<file path="config.mk">
export PLATFORM = asap7
export DESIGN_NAME = piece_drop_ctrl
export DESIGN_NICKNAME = d
export VERILOG_FILES = /design/src/rtl/tetris_pkg.sv /design/src/rtl/piece_drop_ctrl.sv
export SDC_FILE = /design/constraint.sdc
export NUM_CORES = 1
export LEC_CHECK = 0
export BUFFER_PORTS_ARGS = -buffer_cell BUFx4_ASAP7_75t_R
export CAP_MARGIN = 20
export CORE_MARGIN = 2.5
export CORE_UTILIZATION = 45
export CORNER = TC
export DETAILED_ROUTE_END_ITERATION = 8
export PLACE_DENSITY = 0.69
export SYNTH_ARGS = -nofsm -noshare
export SYNTH_HDL_FRONTEND = slang
export SYNTH_SLANG_ARGS = --single-unit
</file>
<file path="constraint.sdc">
# times in ps, capacitances in fF
create_clock -name CLOCK_50 -period 290 [get_ports CLOCK_50]
set_input_delay 58 -clock CLOCK_50 [delete_from_list [all_inputs] [get_ports CLOCK_50]]
set_output_delay 58 -clock CLOCK_50 [all_outputs]
set_load 2 [all_outputs]
</file>
<file path="src/rtl/tetris_pkg.sv">
// tetris_pkg: shared Tetris types, board defaults and the candidate-move helper.
package tetris_pkg;

    localparam int COLS_DEF = 10;
    localparam int ROWS_DEF = 20;

    typedef enum logic [2:0] {S_IDLE, S_SPAWN, S_WAIT, S_CHECK, S_LOCK, S_OVER} state_t;
    typedef enum logic [2:0] {MV_NONE, MV_LEFT, MV_RIGHT, MV_ROT, MV_GRAV, MV_DROP} move_t;

    typedef struct packed {
        logic [7:0] x;
        logic [7:0] y;
        logic [1:0] rot;
    } pos_t;

    // Coordinates are carried at 8 bits; callers truncate to their own widths.
    function automatic pos_t next_candidate(input move_t mv, input logic [7:0] px,
                                            input logic [7:0] py, input logic [1:0] pr);
        return '{x:   mv == MV_LEFT ? px - 8'd1 : mv == MV_RIGHT ? px + 8'd1 : px,
                 y:   (mv == MV_GRAV || mv == MV_DROP) ? py + 8'd1 : py,
                 rot: mv == MV_ROT ? pr + 2'd1 : pr};
    endfunction

endpackage

</file>
<file path="src/rtl/piece_drop_ctrl.sv">
// piece_drop_ctrl: active-piece motion FSM; arbitrates gravity/player events,
// queries the collision checker and requests a board lock on a blocked fall.
module piece_drop_ctrl
    import tetris_pkg::*;
#(
    parameter int COLS    = COLS_DEF,
    parameter int ROWS    = ROWS_DEF,
    parameter int X_W     = 4,
    parameter int Y_W     = 5,
    parameter int SPAWN_X = 4
) (
    input  logic           CLOCK_50,
    input  logic           resetn,
    input  logic           start,
    input  logic           tick_gravity,
    input  logic           btn_left,
    input  logic           btn_right,
    input  logic           btn_rot,
    input  logic           btn_drop,
    output logic           query_valid,
    output logic [X_W-1:0] query_x,
    output logic [Y_W-1:0] query_y,
    output logic [1:0]     query_rot,
    input  logic           query_ack,
    input  logic           query_hit,
    output logic [X_W-1:0] piece_x,
    output logic [Y_W-1:0] piece_y,
    output logic [1:0]     piece_rot,
    output logic           lock_valid,
    input  logic           lock_ack,
    output logic           game_over,
    output logic           busy
);

    localparam logic [X_W-1:0] X_LAST = X_W'(COLS - 1);
    localparam logic [Y_W-1:0] Y_LAST = Y_W'(ROWS - 1);

    state_t state;
    move_t  cur_mv;
    move_t  mv;
    logic   gravity_pend;
    logic   edge_block;
    logic   floor_hit;
    pos_t   cand;

    // In CHECK the only self-issued step is the next hard-drop row.
    always_comb begin
        mv = state == S_CHECK ? MV_DROP :
             btn_drop ? MV_DROP : btn_rot ? MV_ROT : btn_left ? MV_LEFT :
             btn_right ? MV_RIGHT : (tick_gravity || gravity_pend) ? MV_GRAV : MV_NONE;
    end

    assign cand       = next_candidate(mv, 8'(piece_x), 8'(piece_y), piece_rot);
    assign edge_block = (mv == MV_LEFT && piece_x == '0) || (mv == MV_RIGHT && piece_x == X_LAST);
    assign floor_hit  = (mv == MV_GRAV || mv == MV_DROP) && piece_y == Y_LAST;
    assign busy       = !(state == S_IDLE || state == S_WAIT);

    always_ff @(posedge CLOCK_50 or negedge resetn) begin
        if (!resetn) begin
            state        <= S_IDLE;
            cur_mv       <= MV_NONE;
            gravity_pend <= 1'b0;
            query_valid  <= 1'b0;
            query_x      <= '0;
            query_y      <= '0;
            query_rot    <= '0;
            piece_x      <= '0;
            piece_y      <= '0;
            piece_rot    <= '0;
            lock_valid   <= 1'b0;
            game_over    <= 1'b0;
        end else begin
            if (tick_gravity && state != S_IDLE && state != S_OVER)
                gravity_pend <= 1'b1;
            case (state)
                S_IDLE: if (start) begin
                    gravity_pend <= 1'b0;
                    state        <= S_SPAWN;
                end
                S_SPAWN: if (!query_valid) begin
                    query_valid <= 1'b1;
                    query_x     <= X_W'(SPAWN_X);
                    query_y     <= '0;
                    query_rot   <= '0;
                end else if (query_ack) begin
                    query_valid <= 1'b0;
                    if (query_hit) begin
                        game_over <= 1'b1;
                        state     <= S_OVER;
                    end else begin
                        piece_x   <= query_x;
                        piece_y   <= query_y;
                        piece_rot <= query_rot;
                        state     <= S_WAIT;
                    end
                end
                S_WAIT: begin
                    if (mv == MV_GRAV)
                        gravity_pend <= 1'b0;
                    if (floor_hit) begin
                        lock_valid <= 1'b1;
                        state      <= S_LOCK;
                    end else if (mv != MV_NONE && !edge_block) begin
                        query_valid <= 1'b1;
                        query_x     <= X_W'(cand.x);
                        query_y     <= Y_W'(cand.y);
                        query_rot   <= cand.rot;
                        cur_mv      <= mv;
                        state       <= S_CHECK;
                    end
                end
                // query_valid low inside CHECK means a hard drop awaits its next row.
                S_CHECK: if (!query_valid) begin
                    if (floor_hit) begin
                        lock_valid <= 1'b1;
                        state      <= S_LOCK;
                    end else begin
                        query_valid <= 1'b1;
                        query_x     <= X_W'(cand.x);
                        query_y     <= Y_W'(cand.y);
                        query_rot   <= cand.rot;
                    end
                end else if (query_ack) begin
                    query_valid <= 1'b0;
                    if (!query_hit) begin
                        piece_x   <= query_x;
                        piece_y   <= query_y;
                        piece_rot <= query_rot;
                        if (cur_mv != MV_DROP)
                            state <= S_WAIT;
                    end else if (cur_mv == MV_GRAV || cur_mv == MV_DROP) begin
                        lock_valid <= 1'b1;
                        state      <= S_LOCK;
                    end else begin
                        state <= S_WAIT;
                    end
                end
                S_LOCK: if (lock_ack) begin
                    lock_valid   <= 1'b0;
                    gravity_pend <= 1'b0;
                    state        <= S_SPAWN;
                end
                S_OVER: if (start) begin
                    game_over    <= 1'b0;
                    gravity_pend <= 1'b0;
                    state        <= S_SPAWN;
                end
                default: state <= S_IDLE;
            endcase
        end
    end

endmodule

</file>
==> metrics, run 1 <==
result of the run=finished with violations; violated checks=negative setup slack; ordered list of cells on the worst path=INVx1 > OR5x1 > AO21x2 > OA211x2 > BUFx3 > OAI22x1 > OA21x2; total via count after detailed routing=about 2700; path type of the worst min-delay path=in2async; sequential element share of the synthesized area=a little over a third; biggest area contributors in the synthesized netlist=DFFASRHQNx1 36%, OA21x2 7.6%, XNOR2x2 5.7%; drt total wl=795 um; dpl cells=411; synthesized area divided by synthesized cell count=0.133 um^2; power per unit of standard cell area=~25000 nW/um^2; pin count of the biggest net entering global routing=33; kind of end point of the critical path=flip-flop; total number of H-tree levels=2; post-route M2 wirelength=approximately 300 um; mean number of vias per cell=6.42; total overflow reported by the global router=0; First-pass DRT Iterations=4; synth unique cells=36; residual antenna-violating net count after detailed routing=0; setup repair after global routing missed its margin=yes; M3 Track Usage GR=between 10 and 15%; achievable frequency=3390 MHz; final hold violations=0; number of max-cap violations=0; Period Utilization, post-route=102%; P&R area growth vs syn=33.7%; CTS tree=done; Std-Cell Rows=31; GRT Max-Usage Layer=M3; total CTS buffers=5; most frequently used flop master after synthesis=DFFASRHQNx1; post-placement worst setup slack=-24.1 ps; Worst Path Class, Setup=reg2reg; transition time at the pin with the least slew margin=a little under 80 ps; standard cell with the maximum stage delay on the critical path=DFFASRHQNx1; largest stage delay on the critical path=67 ps; register bit count reported by yosys=32; number of I/O port buffers=36; half-perimeter wire length of the detailed placement result=~630 um; most area-hungry cell type in the Yosys netlist=DFFASRHQNx1; Global Route M4 Usage=1.84%; nets=375; Switching Fraction=between 40% and 50%; global placer's final weighted congestion=0.575; worst-case clock buffer depth=2; vias in the first global route=2587; clock network fraction of total power=7.4%; number of standard cells after synthesis=251; CTS Sinks=32; Arrival @ worst endpoint=335 ps; combinational fraction of design power=68.4%; root buffer selected by CTS=BUFx2; net switching power of the design=456 uW; Final setup violation count=5; share of flip-flops with an asynchronous set or reset after synthesis=100%; chip width=13.6 um; combined global-route utilization of all metal layers=about 5.2%; M4 Wirelength=70 um; vertical extent of the die=13.6 um; total power after layout=about 1.1 mW; post-route setup slack=-4.95 ps; drc violations=0; final setup skew=4.95 ps; Post-Layout Cell Count=427; Max transition margin=about 75%; summed negative setup slack over all endpoints=-16.1 ps; number of placed I/O pins=37; area of the die=approximately 190 um^2; warnings from Yosys=1; cell area after layout=44.8 um^2; clock latency on the worst-skew pair=53 ps; M3 routed wirelength=404 um; number of antenna cells inserted=0; top-area cell type share of the netlist area=36.2%; GRT M2 Usage=11.0%; ratio of cells with drive above 1 in the final layout=between 40% and 50%; area of the core=about 72 um^2; shortest period the worst path allows=between 200 and 300 ps; Wirelength per Cell=1.86 um; internal power summed over all cells=678 uW; WP data required=330 ps; initial cell density of the core=46.6%; Detailed Route Iter0 Violations=80; worst-path maximum fanout=6; max-slew violation total from the final report=0; sequential power share=between 20% and 30%; leakage power of the design=about 35 nW; Placed Area=43.1 um^2; worst slack on hold paths=13.8 ps; area of the mapped netlist=33.5 um^2; Max rail drop VDD=0.00552 V; first-pass GRT wire length=roughly 1.3 mm; crit start category=flip-flop; clock transition at the register clock pins on the worst setup and hold paths after CTS=33 ps; Final Core Density=between 60% and 70%
==> worst max-delay path, delay by kind of cell, from the launching register on <==
family / cells / cell delay [ps]
AOI/OAI and AO/OA: 4 / 115
buffers and inverters: 2 / 43
DFF: 1 / 67
and+or+nand+nor: 1 / 55
==> final cells by class <==
class / instances / area (um^2)
Clock buffer: 7 / 0.642
Clock inverter: 1 / 0.0729
Fill cell: 427 / 27.1
Inverter: 40 / 1.78
Multi-Input combinational cell: 169 / 18.8
Sequential cell: 32 / 12.1
Tap cell: 62 / 1.81
Tie cell: 32 / 1.40
Timing Repair Buffer: 84 / 8.16
==> path summary, 6_finish.rpt <==
kind                                   startpoint                       end  slack (ps)  depth (start not counted)
setup / recovery           piece_y[3]$_DFFE_PN0P_  query_rot[1]$_DFFE_PN0P_          -5                          7
max in group asynchronous                  resetn      state[0]$_DFFE_PN0P_         250                          1
setup reg to reg           piece_y[3]$_DFFE_PN0P_  query_rot[1]$_DFFE_PN0P_          -5                          7
min in group CLOCK_50                tick_gravity    gravity_pend$_DFF_PN0_          47                          4
hold / removal                             resetn    piece_y[1]$_DFFE_PN0P_          14                          1
hold reg to reg             cur_mv[1]$_DFFE_PN0P_     cur_mv[1]$_DFFE_PN0P_          65                          1
==> cell usage in the layout, fill, tap and decap left out, types with 3 or more instances in the layout <==
master	n
BUFx3	43
INVx1	38
BUFx4	36
DFFASRHQNx1	32
TIEHIx1	32
OA21x2	25
NAND2x1	20
AO21x1	17
OR3x1	13
XNOR2x2	12
AND2x2	8
OA211x2	8
OR4x1	8
AND3x1	7
BUFx2	6
OAI21x1	5
AND4x1	5
BUFx6f	5
NOR2x1	4
AOI21x1	4
OAI22x1	4
AOI22x1	3
==> metal layers <==
| metal | part of all wire (%) | vias to the layer above |
|---|---|---|
| M6 | 0 | 0 |
| M2 | 37 | 1487 |
| M7 | 0 | - |
| M5 | 2.8 | 0 |
| M1 | - | 1067 |
| M3 | 51 | 161 |
| M4 | 8.8 | 26 |
==> logic make-up (layout without fill, tap and decap cells) <==
logic type,count (synthesis),after routing,share of synthesized area [%]
buf+inv,50,132,8.44
flops,32,32,36.2
compound gates,77,78,26.9
xor+xnor,12,12,5.74
simple gates,79,79,22.6
other cells,1,32,0.131
==> synth_stat cells (3+ instances only) <==
master / instances
AND2x2: 8
BUFx2: 6
OA211x2: 7
OR2x2: 3
NOR2x1: 4
AND4x1: 5
NAND2x1: 21
AO21x1: 17
DFFASRHQNx1: 32
AOI22x1: 3
OAI21x1: 5
OA21x2: 25
AOI21x1: 4
OAI22x1: 4
AND3x1: 8
XNOR2x2: 12
INVx1: 40
OR4x1: 8
OR3x1: 13
==> registers in the layout (all words and copies together) (netlist names) <==
register	count
query_valid	1
query_rot	2
state	3
query_y	5
query_x	4
game_over	1
gravity_pend	1
piece_x	4
piece_rot	2
piece_y	5
lock_valid	1
cur_mv	3
==> power groups by stage <==
stage	registers, mW	clock network [mW]	logic (mW)
finish	0.274	0.0834	0.776
global route	0.279	0.0882	0.812
CTS	0.274	0.0848	0.762
detailed placement	0.277	0	0.753
global placement	0.277	0	0.746
floorplan	0.280	0	0.522
==> timing repair <==
action	in CTS	in global routing
gates cloned	1	0
pin swaps	2	7
gates resized for setup	1	4
hold buffers	0	0
setup endpoints to repair	10	15
setup buffers	2	5
(Power assumes the default switching activity.)
==> inputs of run 2 (changes only) <==
CTS_BUF_LIST = BUFx8_ASAP7_75t_R   (was not set)
==> run 2 against run 1 <==
  * The flow still finishes with violations (negative setup slack)
  * Critical path type unchanged
  * Critical endpoint unchanged
  * Clock-buffer cell count fell by 2
  * Power grew 1.1%
  * Via count down 0.44%
  * Final area fell by 0.72%
==> metrics, run 2 (synthesized netlist as in run 1, its figures left out) <==
result of the run=finished with violations; violated checks=negative setup slack; number of I/O port buffers=36 (unchanged); reg2reg path depth=7 (unchanged); post-placement worst setup slack=-24.1 ps (unchanged); max-slew violation total from the final report=0 (unchanged); number of placed I/O pins=37 (unchanged); half-perimeter wire length of the detailed placement result=626 um (unchanged); path type of the worst min-delay path=in2async; root buffer selected by CTS=BUFx8; final hold violations=0 (unchanged); area of the die=186 um^2 (unchanged); Period Utilization, post-route=101% (-0.88 points); clock transition at the register clock pins on the worst setup and hold paths after CTS=15 ps (-18 ps); final setup skew=3.17 ps (-1.78 ps); First-pass DRT Iterations=4 (unchanged); most frequent cells in the layout=39 x INVx1, 38 x BUFx3, 36 x BUFx4; most common cell after layout, fill and taps aside=INVx1; number of max-cap violations=0 (unchanged); dpl cells=411 (unchanged); drc violations=0 (unchanged); drt total wl=788 um (-0.88%); CTS Sinks=32 (unchanged); worst-case clock buffer depth=2 (unchanged); shortest period the worst path allows=292 ps (-2.55 ps); vias in the first global route=2551 (-1.4%); total CTS buffers=5 (unchanged); transition time at the pin with the least slew margin=81.8 ps (+3.03 ps); Final Core Density=61.9% (-0.45 points); Max transition margin=74.4% (-0.95 points); vertical extent of the die=13.6 um (unchanged); nets=369 (-1.6%); area of the core=71.9 um^2 (unchanged); largest stage delay on the critical path=62 ps (-5 ps); leakage power of the design=34.9 nW (-1.5%); crit start category=flip-flop; setup repair after global routing missed its margin=yes; ordered list of cells on the worst path=INVx1 > OR5x1 > AO21x2 > OA211x2 > BUFx3 > OAI22x1 > OA21x2; clock latency on the worst-skew pair=48 ps (-5 ps); Placed Area=43.1 um^2 (unchanged); kind of end point of the critical path=flip-flop; total overflow reported by the global router=0 (unchanged); chip width=13.6 um (unchanged); WP data required=321 ps (-9 ps); residual antenna-violating net count after detailed routing=0 (unchanged); CTS tree=done; combined global-route utilization of all metal layers=5.16% (-0.041 points); leading registers by flop count=piece_y x5, query_y x5; Std-Cell Rows=31 (unchanged); Max rail drop VDD=0.00646 V (+17%); summed negative setup slack over all endpoints=-4.66 ps (+11.4 ps); achievable frequency=3420 MHz (+0.87%); initial cell density of the core=46.6% (unchanged); number of antenna cells inserted=0 (unchanged); Detailed Route Iter0 Violations=82 (+2.5%); worst slack on hold paths=23.9 ps (+10.1 ps); ratio of cells with drive above 1 in the final layout=42.1% (-1.8 points); Hold Buf Count CTS=0 (unchanged); Final setup violation count=4 (-1); global placer's final weighted congestion=0.575 (unchanged); Arrival @ worst endpoint=324 ps (-11 ps); Largest delay share family, worst path=compound AO/OA/AOI/OAI gates; pin count of the biggest net entering global routing=33 (unchanged); P&R area growth vs syn=32.7%; Worst Path Class, Setup=reg2reg; total via count after detailed routing=2729 (-0.44%); mean number of vias per cell=6.48 (+0.98%); power per unit of standard cell area=25800 nW/um^2 (+1.9%); standard cell with the maximum stage delay on the critical path=DFFASRHQNx1; cell area after layout=44.5 um^2 (-0.72%); number of buffer and inverter instances along the worst setup path=2 (unchanged); total power after layout=1.15 mW (+1.1%); first-pass GRT wire length=1.25 mm (-1.1%); Wirelength per Cell=1.87 um (+0.53%); Post-Layout Cell Count=421 (-1.4%); worst-path maximum fanout=6 (unchanged); number of logic stages on the critical path including buffering=7 (unchanged); total number of H-tree levels=2 (unchanged); post-route setup slack=-2.39 ps (+2.55 ps)
-- run 2: cell types whose count changed in the layout (fill, tap and decap cells not counted), sizes merged --
cell  previous run  this run
BUF             91        83
INV             41        43
-- run 2: final timing paths --
check                                        from  slack, ps                        to
max                        piece_y[3]$_DFFE_PN0P_         -2  query_rot[1]$_DFFE_PN0P_
min                                        resetn         24    piece_y[1]$_DFFE_PN0P_
max in group asynchronous                  resetn        244    gravity_pend$_DFF_PN0_
max reg2reg                piece_y[3]$_DFFE_PN0P_         -2  query_rot[1]$_DFFE_PN0P_
min in group CLOCK_50                tick_gravity         57    gravity_pend$_DFF_PN0_
min reg2reg                 cur_mv[1]$_DFFE_PN0P_         66     cur_mv[1]$_DFFE_PN0P_
-- run 2: final cells by class --
class / count / area, um^2
well taps: 62 / 1.81
inverters: 40 / 1.78
clock buffers: 5 / 0.875
fillers: 421 / 27.4
flip-flops and latches: 32 / 12.1
repair buffers: 78 / 7.58
clock inverters: 3 / 0.175
multi-input cells: 169 / 18.7
tie cells: 32 / 1.40
-- run 2: repair_timing --
action | CTS | global route
gates resized for setup | 1 | 2
setup endpoints to repair | 10 | 7
setup buffers | 1 | 0
pin swaps | 2 | 3
cloned | 1 | 0
-- run 2: routing by layer --
| layer | GRT usage [%] | up-vias | routed length, um |
|---|---|---|---|
| M7 | 0 | - | 0 |
| M6 | 0 | 0 | 0 |
| M5 | 1.17 | 0 | 23 |
| M4 | 1.84 | 23 | 68 |
| M3 | 10.8 | 162 | 394 |
| M2 | 11.0 | 1489 | 301 |
| M1 | - | 1055 | - |
-- run 2: worst register-to-register path: cells and delay by family, from the launching register on --
kind            cells  stage delay, ps
buf+inv             2              42
flops               1              62
compound gates      4             117
simple gates        1              55
-- run 2: where the power goes --
| part | total (mW) | internal [mW] | switching (mW) | leakage [nW] |
|---|---|---|---|---|
| Clock | 0.111 | 0.0614 | 0.0495 | 1.35 |
| Combinational | 0.760 | 0.405 | 0.355 | 27.8 |
| Sequential | 0.276 | 0.226 | 0.0500 | 5.70 |
==> inputs of run 3 (changes only) <==
GPL_TIMING_DRIVEN = 0   (was not set)
SKIP_CTS_REPAIR_TIMING = 1   (was not set)
==> run 3 against run 2 <==
  * The flow still finishes with violations (negative setup slack)
  * Routed wire length up 2.5%
  * Sequential power up 2%
  * Global-route usage down 0.063 points
  * Register-to-register slack worse by 6 ps
  * Final area down 1.4%
==> metrics, run 3 (synthesized netlist as in run 1, its figures left out) <==
number of max-cap violations=0 (unchanged); ordered list of cells on the worst path=BUFx3 > OA31x2 > AO21x2 > OA211x2 > BUFx12f > NOR2x2 > OA31x2; crit start category=flip-flop; total CTS buffers=5 (unchanged); initial cell density of the core=46.6% (unchanged); Detailed Route Iter0 Violations=66 (-20%); residual antenna-violating net count after detailed routing=0 (unchanged); mean number of vias per cell=6.60 (+1.8%); Post-Layout Cell Count=408 (-3.1%); Max rail drop VDD=0.00656 V (+1.5%); cell seen most often among critical-path stages=OA31x2; setup repair after global routing missed its margin=yes; dpl cells=378 (-8.0%); leading registers by flop count=piece_y x5, query_y x5; final hold violations=0 (unchanged); area of the die=186 um^2 (unchanged); pin count of the biggest net entering global routing=33 (unchanged); power per unit of standard cell area=26100 nW/um^2 (+1.0%); most common cell after layout, fill and taps aside=INVx1; M4 Wirelength=75 um (+10%); transition time at the pin with the least slew margin=88.7 ps (+6.89 ps); violated checks=negative setup slack; Arrival @ worst endpoint=329 ps (+5 ps); worst-case clock buffer depth=2 (unchanged); global placer's final weighted congestion=0.545 (-5.2%); nets=356 (-3.5%); post-placement worst setup slack=-51.8 ps (-27.6 ps); Final setup violation count=6 (+2); shortest period the worst path allows=299 ps (+6.36 ps); chip width=13.6 um (unchanged); total power after layout=1.14 mW (-0.44%); vias in the first global route=2348 (-8.0%); First-pass DRT Iterations=3 (-1); worst r2r src=state[0]$_DFFE_PN0P_; combined global-route utilization of all metal layers=5.09% (-0.063 points); clock transition at the register clock pins on the worst setup and hold paths after CTS=16 ps (about the same); reg-to-reg slack, setup=-9 ps (-6 ps); Max transition margin=72.3% (-2.2 points); max-slew violation total from the final report=0 (unchanged); number of I/O port buffers=34 (-5.6%); result of the run=finished with violations; terminus of the critical flop-to-flop path=query_x[2]$_DFFE_PN0P_; post-route M2 wirelength=309 um (+2.7%); vertical extent of the die=13.6 um (unchanged); Std-Cell Rows=31 (unchanged); kind of end point of the critical path=flip-flop; WP data required=320 ps (about the same); largest stage delay on the critical path=74 ps (+11 ps); number of antenna cells inserted=0 (unchanged); CTS Sinks=32 (unchanged); final setup skew=2.84 ps (-0.336 ps); Wirelength per Cell=1.98 um (+5.8%); achievable frequency=3350 MHz (-2.1%); ratio of cells with drive above 1 in the final layout=41.9% (-0.15 points); reg2reg path depth=7 (unchanged); drc violations=0 (unchanged); half-perimeter wire length of the detailed placement result=601 um (-4.1%); P&R area growth vs syn=30.8%; post-route setup slack=-8.76 ps (-6.36 ps); path type of the worst min-delay path=in2async; standard cell with the maximum stage delay on the critical path=DFFASRHQNx1; leakage power of the design=33.9 nW (-2.8%); Worst Path Class, Setup=reg2reg; area of the core=71.9 um^2 (unchanged); first-pass GRT wire length=1.21 mm (-3.0%); clock latency on the worst-skew pair=48 ps (about the same); M3 routed wirelength=395 um (+0.25%); root buffer selected by CTS=BUFx8; total via count after detailed routing=2693 (-1.3%); CTS tree=done; worst slack on hold paths=22.6 ps (-1.30 ps); most frequent cells in the layout=35 x INVx1, 34 x BUFx4, 32 x DFFASRHQNx1, 32 x TIEHIx1, 26 x BUFx3; worst-path maximum fanout=10 (+4); Period Utilization, post-route=103% (+2.2 points); total number of H-tree levels=2 (unchanged); total overflow reported by the global router=0 (unchanged); number of placed I/O pins=37 (unchanged); drt total wl=808 um (+2.5%)
run 3: per-stage QoR:
| stage | area [um^2] | util [%] | setup TNS [ps] |
|---|---|---|---|
| finish | 43.8 | 61.0 | -19.4 |
| CTS | 41.6 | 57.9 | -430 |
| global placement | 40.4 | 56.3 | -562 |
| detailed placement | 40.4 | 56.3 | -559 |
| floorplan | 35.2 | - | -98.1 |
| global route | 43.8 | 61.0 | -81.3 |
run 3: worst max-delay path: cells and delay by family (launching register included):
family	cells	cell delay [ps]
buf+inv	2	54
simple gates	1	18
compound gates	4	132
flops	1	74
run 3: worst max path at each step:
stage / start / end / slack [ps] / depth (start not counted)
global route: state[0]$_DFFE_PN0P_ / query_x[2]$_DFFE_PN0P_ / -15 / 7
floorplan: state[2]$_DFFE_PN0P_ / query_x[2]$_DFFE_PN0P_ / -16 / 7
global placement: btn_drop / query_x[2]$_DFFE_PN0P_ / -52 / 8
CTS: state[1]$_DFFE_PN0P_ / query_x[2]$_DFFE_PN0P_ / -43 / 7
finish: state[0]$_DFFE_PN0P_ / query_x[2]$_DFFE_PN0P_ / -9 / 7
detailed placement: btn_drop / query_x[2]$_DFFE_PN0P_ / -52 / 8
run 3: layer usage:
layer  GRT usage (%)  up-vias  part of all wire [%]
M1                 -     1026                     -
M2              11.2     1477                    38
M3              10.3      157                    49
M4              1.69       33                   9.3
M5              1.35        0                   3.3
M6                 0        0                     0
M7                 0        -                     0
run 3: cell type report:
cell class | count | area, um^2
Buffer | 10 | 1.43
Clock buffer | 6 | 1.05
Clock inverter | 2 | 0.117
Fill cell | 411 | 28.0
Inverter | 40 | 1.84
Multi-Input combinational cell | 168 | 18.7
Sequential cell | 32 | 12.1
Tap cell | 62 | 1.81
Tie cell | 32 | 1.40
Timing Repair Buffer | 56 | 5.39
run 3: report_power, final:
part / total (mW) / internal [mW] / switching (mW) / leakage, nW
logic: 0.739 / 0.391 / 0.348 / 26.7
clock network: 0.121 / 0.0717 / 0.0493 / 1.53
registers: 0.281 / 0.226 / 0.0551 / 5.70
total: 1.14 / 0.689 / 0.453 / 33.9
